File: config.mk
export PLATFORM = asap7
export DESIGN_NAME = icache_direct
export DESIGN_NICKNAME = d
export VERILOG_FILES = /design/src/rtl/icache_direct.sv
export SDC_FILE = /design/constraint.sdc
export NUM_CORES = 1
export LEC_CHECK = 0
export BUFFER_PORTS_ARGS = -buffer_cell BUFx4_ASAP7_75t_R
export CORE_ASPECT_RATIO = 0.75
export CORE_MARGIN = 1.2
export CORE_UTILIZATION = 41
export CORNER = TC
export DETAILED_ROUTE_END_ITERATION = 16
export GPL_TIMING_DRIVEN = 0
export PLACE_DENSITY = 0.58
export RECOVER_POWER = 100
export SYNTH_ARGS = -nofsm -noshare
export SYNTH_HDL_FRONTEND = slang
export SYNTH_SLANG_ARGS = --single-unit
export TNS_END_PERCENT = 10
File: constraint.sdc
# times in ps, capacitances in fF
create_clock -name CLK -period 530 [get_ports CLK]
set_clock_uncertainty 15 [all_clocks]
set_input_delay 79.5 -clock CLK [delete_from_list [all_inputs] [get_ports CLK]]
set_output_delay 79.5 -clock CLK [all_outputs]
set_load 3 [all_outputs]
File: src/rtl/icache_direct.sv
// Direct-mapped, read-only instruction cache with single-cycle hits and a one-word
// refill from memory on a miss.
module icache_direct #(
  parameter int NSETS = 16,
  parameter int TAGW  = 30 - $clog2(NSETS)
) (
  input  logic        CLK,
  input  logic        nRST,
  input  logic        imemREN,
  input  logic [31:0] imemaddr,
  output logic        ihit,
  output logic [31:0] imemload,
  output logic        iREN,
  output logic [31:0] iaddr,
  input  logic        iwait,
  input  logic [31:0] iload
);
  localparam int IDXW = $clog2(NSETS);

  typedef enum logic {IDLE, FILL} state_e;

  state_e            state_q, state_d;
  logic [NSETS-1:0]  valid_q;
  logic [TAGW-1:0]   tag_q  [NSETS];
  logic [31:0]       data_q [NSETS];
  logic [29:0]       maddr_q, maddr_d;

  logic [IDXW-1:0]   req_idx, fill_idx;
  logic [TAGW-1:0]   req_tag, fill_tag;
  logic              lookup_hit;
  logic              fill_we;
  logic              unused_byte_offset;

  assign req_idx    = imemaddr[IDXW+1:2];
  assign req_tag    = imemaddr[IDXW+2 +: TAGW];
  assign fill_idx   = maddr_q[IDXW-1:0];
  assign fill_tag   = maddr_q[IDXW +: TAGW];
  assign lookup_hit = valid_q[req_idx] && (tag_q[req_idx] == req_tag);

  // Fetches are word aligned; the byte offset never takes part in a lookup.
  assign unused_byte_offset = ^imemaddr[1:0];

  // NOTE: every signal driven here gets a default first, so no path leaves one unassigned and no latch is inferred.
  always_comb begin
    state_d = state_q;
    maddr_d = maddr_q;
    ihit    = 1'b0;
    iREN    = 1'b0;
    fill_we = 1'b0;
    case (state_q)
      IDLE: begin
        ihit = imemREN && lookup_hit;
        if (imemREN && !lookup_hit) begin
          maddr_d = imemaddr[31:2];
          state_d = FILL;
        end
      end
      FILL: begin
        iREN = 1'b1;
        if (!iwait) begin
          fill_we = 1'b1;
          state_d = IDLE;
        end
      end
      default: state_d = IDLE;
    endcase
  end

  assign imemload = ihit ? data_q[req_idx] : 32'h0;
  assign iaddr    = {maddr_q, 2'b00};

  // NOTE: state registers use non-blocking assignments so every flop samples the pre-edge values.
  always_ff @(posedge CLK) begin
    if (nRST) begin
      state_q <= IDLE;
      maddr_q <= '0;
      valid_q <= '0;
    end else begin
      state_q <= state_d;
      maddr_q <= maddr_d;
      if (fill_we) valid_q[fill_idx] <= 1'b1;
    end
  end

  // NOTE: tag and data arrays are not reset; a cleared valid bit makes their contents irrelevant.
  always_ff @(posedge CLK) begin
    if (fill_we && !nRST) begin
      tag_q[fill_idx]  <= fill_tag;
      data_q[fill_idx] <= iload;
    end
  end

endmodule

# [Word-level counts from Yosys, hierarchy flattened]
# Memory sizes are Yosys's and may differ from the RTL's.
# Index checks and enable logic that the tools add are counted.
[op_classes] eq_ne=1 magnitude_cmp=3 n_mux=14 n_bitwise=2 reduce_logical=8
[ops] cell="$mux 32" n=1
[ops] cell="$eq 26x26->1" n=1
[ops] cell="$or 16x16->16" n=1
[ops] cell="$lt 4x5->1 const B" n=2
[ops] cell="$mux 1" n=10
[ops] cell="$logic_and 1x1->1" n=5
[ops] cell="$bmux 1 s4" n=1
[ops] cell="$demux 1 s4" n=1
[ops] cell="$ge 4x1->1 const B" n=1
[ops] cell="$logic_not 1->1" n=2
[ops] cell="$pmux 1 s2" n=1
[ops] cell="$reduce_and 2->1" n=1
[ops] cell="$not 1->1" n=1
[word_totals] input_bits=68 register_bits=47 ram_bits=928 out_inout_bits=66 elab_cells=33 memories=2
[memory_table] name="data_q" depth=16 width=32 read_ports=1 rd_ports_with_merged_regs=0 write_ports=1 line="25" text="logic [31:0] data_q [NSETS];"
[memory_table] name="tag_q" depth=16 width=26 read_ports=1 rd_ports_with_merged_regs=0 write_ports=1 line="24" text="logic [TAGW-1:0] tag_q [NSETS];"

# [Depth between registers and ports, before layout]
# Gate-level depths: netlist (run 1).
[depth] depth_word=7 ltp_mapped=13 mapped_depth_nobuf=9

# [Worst setup path before layout (run 1)]
# No wires, ideal clock.
[synth_path] path_type="input -> output" start="input port imemaddr[2]" end="output port imemload[10]" n_path_buf=4 t_arrival_ps=445.8 t_required_ps=435.5 slack_ps=-10.3 cell_stages=12 path_cell_list="BUFx6f -> BUFx12f -> BUFx3 -> OA211x2 -> OR3x1 -> OA211x2 -> AOI21x1 -> AND4x1 -> AND5x2 -> AND5x2 -> BUFx4f -> OA21x2"
[synth_between] elab_chain_len=6 word_cells_on_any_way=9 cone_classes="1 x eq/ne; 4 x mux; 2 x reduce/logical; 2 x memory"
[synth_rtl] item="start, declared" line="10" text="input logic [31:0] imemaddr,"
[synth_rtl] item="$mem_v2 16x26 or $bmux 1 s4 (tied branches)"
[synth_rtl] item="$eq 26x26->1 or $mux 1 (tied branches)" line="38" text="assign lookup_hit = valid_q[req_idx] && (tag_q[req_idx] == req_tag);"
[synth_rtl] item="$logic_and 1x1->1" line="38"
[synth_rtl] item="$logic_and 1x1->1" line="52" text="ihit = imemREN && lookup_hit;"
[synth_rtl] item="$mux 1" line="50" text="case (state_q)"
[synth_rtl] item="$mux 32 *" line="69" text="assign imemload = ihit ? data_q[req_idx] : 32'h0;"
[synth_rtl] item="end, declared" line="12" text="output logic [31:0] imemload,"
# Mark *: on every way between the ends. The rest lies on a longest branch, timed or not. The select of a mux whose other input is x is not followed.

# [Worst setup path in the final report (run 1)]
[layout_path] start="input port imemaddr[4]" end="output port imemload[28]"
# The elaborated chain is that of the path after synthesis.

==> results.yml, run 1 <==
outcome:
  status: "finished with violations"
  violations: "setup timing"
floorplan:
  dieArea_um2: 1820
  die_y_um: 37.3
  initial_utilization_pct: 41.4
  core_um2: 1600
  rows: 128
  ios: 134
  die-width_um: 48.9
pwr:
  p_total_w: 0.00602
  p_leak_nw: 679
  power_density_nw_per_um2: 8300
  ir_worst_vdd_mv: 3.72
sta:
  finalSetupViolCount: 33
  max-slew-margin-rel_pct: 55.5
  maxSlewViolCount: 0
  finalHoldViolCount: 0
  rsz0062_at_grt: "yes"
  period_share_pct: 119
  fin_ws_ps: -100
  max_clock_freq_ghz: 1.59
  worst_slew_pin_slew_ps: 142
  setup_tns_ps: -3066
  period_needed_ps: 630
hold_path:
  min_path_type: "primary input to flip-flop"
route:
  drc_errors: 0
  drtIter0Drc: 1359
  wl_per_cell_um: 4.15
  vias_per_cell: 9.10
  ant_nets: 0
  wirelength_mm: 24.3
  drt_first_pass_iters: 5
  via_count: 53300
synthesis:
  ys_top_cells_by_area: "DFFHQNx1 (43%), AO21x1 (10%), NAND2x1 (8.7%)"
  synth_area_leader_cell: "DFFHQNx1"
  ys_ff_latch: 975
  syn_inst: 5262
  yosysSeqAreaShare_pct: 42.8
  syn-cell-area_um2: 664
  synth_top_cell_area_share_pct: 42.8
  synthDistinctLibCells: 40
  ys_warn_count: 1
  syn_avg_cell_area_um2: 0.126
cts:
  clock_latency_ps: 98
  cts.path.max_buffers: 3
  numClockSinks: 975
  cts_inserted_buffers: 52
  h-tree-depth: 2
  clkTransAtPathRegs_ps: 21
  root_buffer: "BUFx16f"
  cts_tree: "done"
setup_path:
  reg2reg_slack_ps: 61
  r2r-start: "state_q$_SDFF_PP0_"
  endpoint: "imemload[28]"
  cp-end-kind: "output port"
  worstPathRequired_ps: 436
  reg2reg_to: "data_q[9][18]$_DFFE_PP_"
  worstSetupPathType: "primary input to output port"
  arrival_ps: 536
  critPathMaxFanout: 10
  start_kind: "primary input"
  worst-r2r-cell-count: 8
  startpoint: "imemaddr[4]"
final_layout:
  design_area_um2: 725
  num-nets-final: 5556
  diodes: 0
  syn2layout_area_growth_pct: 9.21
  final_layout_size_suffix_gt1_share_pct: 35.2
job:
  maxCapViolations: 0
grt:
  track_usage_pct: 15.3
  grt_max_degree: 25
  grt_pass1_vias: 42700
  gr-total-overflow: 0
  grt_pass1_wl_mm: 32.0
place:
  placedInstanceArea_um2: 687
  numPortBuffers: 122
  dp_hpwl_mm: 17.5
  routabilityCongestion: 0.683
[where the power goes]
| part | switching [W] | internal (W) |
|---|---|---|
| sequential | 0.000178 | 0.00265 |
| combinational | 0.000538 | 0.000607 |
| clock | 0.000813 | 0.00123 |
| total | 0.00153 | 0.00449 |
[what timing repair did]
| action | in CTS | in global routing |
|---|---|---|
| setup buffers | 18 | 8 |
| endpoints found under the hold margin | 20 | 0 |
| gates resized for setup | 116 | 45 |
| pin swaps | 11 | 13 |
| setup endpoints to repair | 33 | 33 |
| hold buffers | 21 | 0 |
| cloned | 2 | 0 |
[metrics by stage]
step	hold slack, ps	worst slack [ps]	instances	util (%)
finish	11.6	-100	5849	45.2
global route	2.45	-103	5849	45.2
CTS	0.236	-102	5841	45.1
detailed placement	36.2	-181	5706	42.9
global placement	35.7	-180	5706	42.9
floorplan	34.5	-1.38	5263	-
[worst min path at each step]
| stage | endpoint | from | cells past startpoint | slack (ps) |
|---|---|---|---|---|
| 4_1_cts | maddr_q[5]$_SDFFE_PP0P_ | imemaddr[7] | 3 | 0.2 |
| 6_report | maddr_q[6]$_SDFFE_PP0P_ | imemaddr[8] | 3 | 12 |
| 5_1_grt | maddr_q[8]$_SDFFE_PP0P_ | imemaddr[10] | 3 | 2 |
| 3_5_place_dp | valid_q[7]$_SDFFE_PP0P_ | valid_q[7]$_SDFFE_PP0P_ | 1 | 36 |
| 3_3_place_gp | valid_q[7]$_SDFFE_PP0P_ | valid_q[7]$_SDFFE_PP0P_ | 1 | 36 |
| 2_1_floorplan | valid_q[5]$_SDFFE_PP0P_ | valid_q[5]$_SDFFE_PP0P_ | 1 | 35 |
[cells in the final DEF (no fill, tap or decap), types with 11 or more instances in the layout]
| master | instances |
|---|---|
| AND2x2 | 316 |
| AND3x1 | 96 |
| AO21x1 | 762 |
| AO22x1 | 24 |
| AOI21x1 | 13 |
| AOI221x1 | 32 |
| AOI22x1 | 20 |
| BUFx12f | 11 |
| BUFx2 | 437 |
| BUFx24 | 55 |
| BUFx3 | 47 |
| BUFx4 | 89 |
| BUFx4f | 29 |
| BUFx6f | 52 |
| DFFHQNx1 | 975 |
| INVx1 | 400 |
| NAND2x1 | 659 |
| NOR2x1 | 363 |
| OA211x2 | 368 |
| OA21x2 | 453 |
| OAI21x1 | 38 |
| OR2x2 | 25 |
| OR3x1 | 178 |
[critical path: stages]
cell and delay (ps):
BUFx4 28, INVx5 20, BUFx6f 29, OA211x2 41, OR3x1 31, OA211x2 45, OR3x1 33, AOI22x1 17
AND5x2 44, AND5x2 49, BUFx6f 29, BUFx12f 21, OA21x2 28, BUFx6f 21
[state kept, by name, indices dropped and copies added, names as in the netlist]
name	count
state_q	1
valid_q	16
tag_q	416
data_q	512
maddr_q	30
[cell usage after synthesis (all sizes together)]
cell type	count
DFFHQN	975
AO21	762
NAND2	659
BUF	479
OA21	453
INV	404
OA211	368
NOR2	364
AND2	317
OR3	179
AND3	98
OAI21	38
AOI221	32
AO22	28
OR2	25
AOI22	20
AOI21	13
OA33	8
AND4	5
AOI211	5
NAND3	4
AND5	3
AO211	3
AO33	3
NOR3	3
OR4	3
XOR2	3
AO32	2
AO221	1
AO222	1
AO31	1
OA31	1
TIELO	1
XNOR2	1
[routing by layer]
layer,wire length [um],track usage [%]
M2,9830,39.8
M3,9780,25.8
M4,4070,7.70
M5,545,2.24
M6,30,0.0779
M7,18,0.0999
[cell families after synthesis]
logic type | count (synthesis) | share of synthesized area, %
DFF | 975 | 42.8
AOI/OAI and AO/OA | 1739 | 27.0
other | 1 | 0.00659
and+or+nand+nor | 1660 | 22.0
xor gates and xnor gates | 4 | 0.0966
buffers and inverters | 883 | 8.08
[cell type report]
cell class,instances,area [um2]
buffer,479,39.3
timing repair buffer,171,18.1
tap,321,9.36
fill,8237,878
tie,2,0.0875
sequential,975,284
clock inverter,9,0.714
inverter,404,17.8
clock buffer,85,29.3
multi-input combinational,3403,326
Power figures use the tool's default switching activity.
==> run 2: changes to the inputs <==
--- a/config.mk
+++ b/config.mk
@@ -10,9 +10,10 @@
 export CORE_MARGIN = 1.2
 export CORE_UTILIZATION = 41
 export CORNER = TC
+export CTS_BUF_LIST = BUFx4_ASAP7_75t_R BUFx8_ASAP7_75t_R
 export DETAILED_ROUTE_END_ITERATION = 16
 export GPL_TIMING_DRIVEN = 0
-export PLACE_DENSITY = 0.58
+export PLACE_DENSITY = 0.56
 export RECOVER_POWER = 100
 export SYNTH_ARGS = -nofsm -noshare
 export SYNTH_HDL_FRONTEND = slang
==> constraint.sdc (replaced) <==
# times in ps, capacitances in fF
create_clock -name CLK -period 620 [get_ports CLK]
set_clock_uncertainty 15 [all_clocks]
set_input_delay 93 -clock CLK [delete_from_list [all_inputs] [get_ports CLK]]
set_output_delay 93 -clock CLK [all_outputs]
set_load 3 [all_outputs]
==> results.yml, run 2 (synthesized netlist as in run 1, its figures left out) <==
place:
  dp_hpwl_mm: 17.8
  placedInstanceArea_um2: 686
  routabilityCongestion: 0.664
  pre_cts_slack_ps: -116
  numPortBuffers: 122
outcome:
  violations: "setup timing"
  status: "finished with violations"
pwr:
  p_sw_w: 0.00132
  power_density_nw_per_um2: 6990
  combPwrFrac_pct: 19.3
  internal-power_w: 0.00376
  clockPowerShare_pct: 33.0
  seqPwrFrac_pct: 47.8
  ir_worst_vdd_mv: 2.32
  p_leak_nw: 674
  p_total_w: 0.00508
  p_sw_share_pct: 26.0
sta:
  setup_tns_ps: -1230
  max-slew-margin-rel_pct: 53.9
  fin_ws_ps: -42.4
  period_needed_ps: 662
  finalSetupViolCount: 33
  finalHoldViolCount: 0
  worst_slew_pin_slew_ps: 148
  rsz0062_at_grt: "yes"
  period_share_pct: 107
  max_clock_freq_ghz: 1.51
  maxSlewViolCount: 0
final_layout:
  final_layout_size_suffix_gt1_share_pct: 36.3
  diodes: 0
  nFillCells: 8394
  regMostFlops: "data_q"
  design_area_um2: 726
  largest_register_ffs: 512
  layout_common_cells: "DFFHQNx1 (975), AO21x1 (762), NAND2x1 (659)"
  layout_commonest_cell: "DFFHQNx1"
  syn2layout_area_growth_pct: 9.36
  num-nets-final: 5602
  reg_top3: "data_q x512, tag_q x416, maddr_q x30"
grt:
  grt_pass1_wl_mm: 32.6
  track_usage_pct: 15.6
  grt_max_degree: 15
  grt_pass1_vias: 42800
  gr-total-overflow: 0
route:
  m4WireLength_mm: 4.01
  wl_m3_mm: 9.89
  vias_per_cell: 9.05
  wl_per_cell_um: 4.17
  wirelength_mm: 24.8
  via_count: 53800
  ant_nets: 0
  top_layer_used: "M6"
  drc_errors: 0
  wl_m2_mm: 10.3
  drt_first_pass_iters: 5
  drtIter0Drc: 1204
setup_path:
  cp-end-kind: "output port"
  critPathMaxFanout: 8
  crit_family: "simple AND/OR/NAND/NOR gates"
  path_buf_inv: 5
  start_kind: "primary input"
  critPathSlowestCell: "AND5x2"
  worstPathRequired_ps: 512
  path_cells: "BUFx4, BUFx12f, AND2x4, OA211x2, OR4x1, AO33x2, NOR3x1, AND4x2, AND5x2, BUFx6f, BUFx6f, OA21x2, BUFx6f"
  path_common_cell: "BUFx6f"
  cpPeakStageDelay_ps: 53
  worstSetupPathType: "primary input to output port"
  arrival_ps: 554
floorplan:
  ios: 134
  dieArea_um2: 1820
  core_um2: 1600
  initial_utilization_pct: 41.4
  die_y_um: 37.3
  rows: 128
  die-width_um: 48.9
cts:
  cts_inserted_buffers: 115
  root_buffer: "BUFx8"
  clkTransAtPathRegs_ps: 16
  clock_latency_ps: 107
  cts.path.max_buffers: 3
  h-tree-depth: 3
  cts_tree: "done"
  numClockSinks: 975
job:
  maxCapViolations: 0
hold_path:
  min_path_type: "primary input to flip-flop"
run 2: worst paths after layout:
check                                           endpoint               startpoint  cells past startpoint  slack (ps)
worst max-delay path                        imemload[28]              imemaddr[4]                     13         -42
worst max register to register   data_q[9][27]$_DFFE_PP_       state_q$_SDFF_PP0_                      8         155
worst min-delay path            maddr_q[20]$_SDFFE_PP0P_             imemaddr[22]                      3          11
worst min register to register   valid_q[7]$_SDFFE_PP0P_  valid_q[7]$_SDFFE_PP0P_                      1          37
run 2: metal layers:
metal  GRT usage, %  up-vias
M7                0        -
M6           0.0643        0
M5             2.17       20
M4             7.23      431
M3             26.1     4834
M2             41.9    30400
M1                -    18100
run 2: worst reg2reg max path, stage delays in order, from the launching register on:
cell and delay, ps:
DFFHQNx1 70, OR3x1 52, OR3x1 36, BUFx2 31
BUFx2 42, NOR2x1 75, BUFx2 74, NOR2x1 34
AO21x1 25
run 2: power groups by stage:
stage / logic [W] / registers [W] / clock network, W
6_report: 0.000978 / 0.00243 / 0.00168
5_1_grt: 0.00101 / 0.00244 / 0.00174
4_1_cts: 0.000957 / 0.00243 / 0.00167
3_5_place_dp: 0.000943 / 0.00248 / 0
3_3_place_gp: 0.000940 / 0.00248 / 0
2_1_floorplan: 0.000786 / 0.00247 / 0
run 2: area by class of cell:
| class | count | area, um2 | share of cell area (%) |
|---|---|---|---|
| Tap cell | 321 | 9.36 | 1.29 |
| Clock buffer | 193 | 31.4 | 4.32 |
| Buffer | 479 | 38.9 | 5.35 |
| Inverter | 404 | 17.8 | 2.45 |
| Multi-Input combinational cell | 3403 | 326 | 44.9 |
| Sequential cell | 975 | 284 | 39.2 |
| Clock inverter | 16 | 1.02 | 0.141 |
| Timing Repair Buffer | 154 | 17.0 | 2.34 |
| Tie cell | 2 | 0.0875 | 0.0120 |
run 2: stage by stage:
stage,utilization [%],hold WS [ps],instances
CTS,45.2,0.328,5940
floorplan,-,34.5,5263
global placement,42.8,36.0,5706
detailed placement,42.8,36.4,5706
global route,45.3,2.65,5947
finish,45.3,10.7,5947
run 2: timing repair:
item | CTS | global route
cloned | 1 | 0
gates resized for setup | 159 | 44
endpoints found under the setup margin | 33 | 33
endpoints found under the hold margin | 6 | 0
hold buffers | 6 | 0
setup buffers | 18 | 7
pin swaps | 8 | 9
==> run 3: changes to the inputs <==
==> constraint.sdc (replaced) <==
# times in ps, capacitances in fF
create_clock -name CLK -period 760 [get_ports CLK]
set_clock_uncertainty 15 [all_clocks]
set_input_delay 76 -clock CLK [delete_from_list [all_inputs] [get_ports CLK]]
set_output_delay 76 -clock CLK [all_outputs]
set_load 3 [all_outputs]
==> results.yml, run 3 (synthesized netlist as in run 1, its figures left out) <==
place:
  numPortBuffers: 122
  dp_hpwl_mm: 17.8
  routabilityCongestion: 0.664
floorplan:
  die-width_um: 48.9
  rows: 128
  initial_utilization_pct: 41.4
  core_um2: 1600
  dieArea_um2: 1820
  ios: 134
  die_y_um: 37.3
route:
  wl_m3_mm: 9.86
  drc_errors: 0
  drtIter0Drc: 1282
  ant_nets: 0
  via_count: 53800
  wl_per_cell_um: 4.14
  drt_first_pass_iters: 6
  wirelength_mm: 24.8
  m4WireLength_mm: 3.98
  vias_per_cell: 9.00
  wl_m2_mm: 10.3
hold_path:
  min_path_type: "primary input to flip-flop"
  worstHoldStart: "imemaddr[26]"
  worstHoldEndpoint: "maddr_q[24]$_SDFFE_PP0P_"
  hold_depth: 4
setup_path:
  worst-r2r-cell-count: 8
  worstPathRequired_ps: 669
  arrival_ps: 647
  reg2reg_slack_ps: 297
  worstSetupPathType: "primary input to output port"
  reg2reg_to: "data_q[9][27]$_DFFE_PP_"
  start_kind: "primary input"
  r2r-start: "state_q$_SDFF_PP0_"
  cp-end-kind: "output port"
  critPathMaxFanout: 10
sta:
  max_clock_freq_ghz: 1.36
  worst_slew_pin_slew_ps: 163
  max-slew-margin-rel_pct: 49.1
  rsz0062_at_grt: "no"
  finalSetupViolCount: 0
  finalHoldViolCount: 0
  period_share_pct: 97.1
  maxSlewViolCount: 0
  setup_tns_ps: 0
  fin_hold_ws_ps: 10.6
  period_needed_ps: 738
final_layout:
  regMostFlops: "data_q"
  diodes: 0
  final_layout_size_suffix_gt1_share_pct: 36.4
  syn2layout_area_growth_pct: 8.85
  nFillCells: 8382
  layout_common_cells: "DFFHQNx1 (975), AO21x1 (762), NAND2x1 (659)"
  layout_commonest_cell: "DFFHQNx1"
  reg_top3: "data_q x512, tag_q x416, maddr_q x30"
  largest_register_ffs: 512
  num-nets-final: 5635
pwr:
  p_leak_nw: 660
  seqPwrFrac_pct: 47.8
  internal-power_w: 0.00306
  power_density_nw_per_um2: 5730
  combPwrFrac_pct: 19.2
  p_sw_w: 0.00108
  p_sw_share_pct: 26.1
  clockPowerShare_pct: 33.0
  ir_worst_vdd_mv: 2.05
cts:
  root_buffer: "BUFx8"
  cts_setup_buffers: 0
  cts.path.max_buffers: 3
  numClockSinks: 975
  clock_latency_ps: 107
  clkTransAtPathRegs_ps: 16
  cts_tree: "done"
  h-tree-depth: 3
  cts_inserted_buffers: 115
grt:
  grt_pass1_vias: 42900
  grt_pass1_wl_mm: 32.6
  gr-total-overflow: 0
  track_usage_pct: 15.6
  grt_max_degree: 15
outcome:
  status: "complete, no violations"
job:
  maxCapViolations: 0
## run 3: worst max-delay path, stage by stage
cell and delay, ps:
BUFx4 28, INVx1 55, BUFx2 59, BUFx2 56, AOI211x1 38, OR3x1 40, AO222x2 40, OAI21x1 12
AND5x1 51, AND5x2 70, BUFx4f 44, OA21x2 31, BUFx4 28
## run 3: worst max path at each step
stage	start	end	slack (ps)
after floorplan	imemaddr[2]	imemload[10]	227
after global placement	imemaddr[4]	imemload[21]	55
after detailed placement	imemaddr[4]	imemload[15]	58
after CTS	imemaddr[4]	imemload[21]	58
after global routing	imemaddr[4]	imemload[21]	27
final	imemaddr[4]	imemload[21]	22
## run 3: stage by stage
| stage | util, % | instance area (um2) | instances | power (W) | setup slack (ps) |
|---|---|---|---|---|---|
| final | 45.1 | 723 | 5980 | 0.00414 | 22.2 |
| after global routing | 45.1 | 723 | 5980 | 0.00422 | 27.3 |
| after CTS | 45.1 | 723 | 5980 | 0.00412 | 57.5 |
| after detailed placement | 42.8 | 686 | 5706 | 0.00279 | 57.6 |
| after global placement | 42.8 | 686 | 5706 | 0.00279 | 55.3 |
| after floorplan | - | 664 | 5263 | 0.00265 | 227 |
## run 3: repair_timing
| item | in CTS | in global routing |
|---|---|---|
| hold buffers | 65 | 0 |
| resized for setup | 0 | 0 |
| endpoints found under the hold margin | 190 | 0 |
## run 3: final cells by class
type                       count  area, um2  area share, %
clock inverter                16       1.02          0.141
clock buffer                 193       31.4           4.34
timing repair buffer         187       17.2           2.38
multi-input combinational   3403        326           45.1
tap                          321       9.36           1.30
tie                            2     0.0875         0.0121
buffer                       479       35.9           4.97
sequential                   975        284           39.3
inverter                     404       17.7           2.45
## run 3: metal layers
metal	track usage (%)	up-vias	share of wire (%)
M7	0	-	0
M6	0.0643	0	0.14
M5	2.16	20	2.2
M4	7.27	462	16
M3	26.1	4703	40
M2	41.8	30500	42
M1	-	18200	-
## run 3: power by group through the flow
| stage | registers, W | logic [W] | clock network, W |
|---|---|---|---|
| after floorplan | 0.00201 | 0.000641 | 0 |
| after global placement | 0.00203 | 0.000767 | 0 |
| after detailed placement | 0.00202 | 0.000769 | 0 |
| after CTS | 0.00198 | 0.000779 | 0.00136 |
| after global routing | 0.00199 | 0.000819 | 0.00142 |
| final | 0.00198 | 0.000793 | 0.00137 |
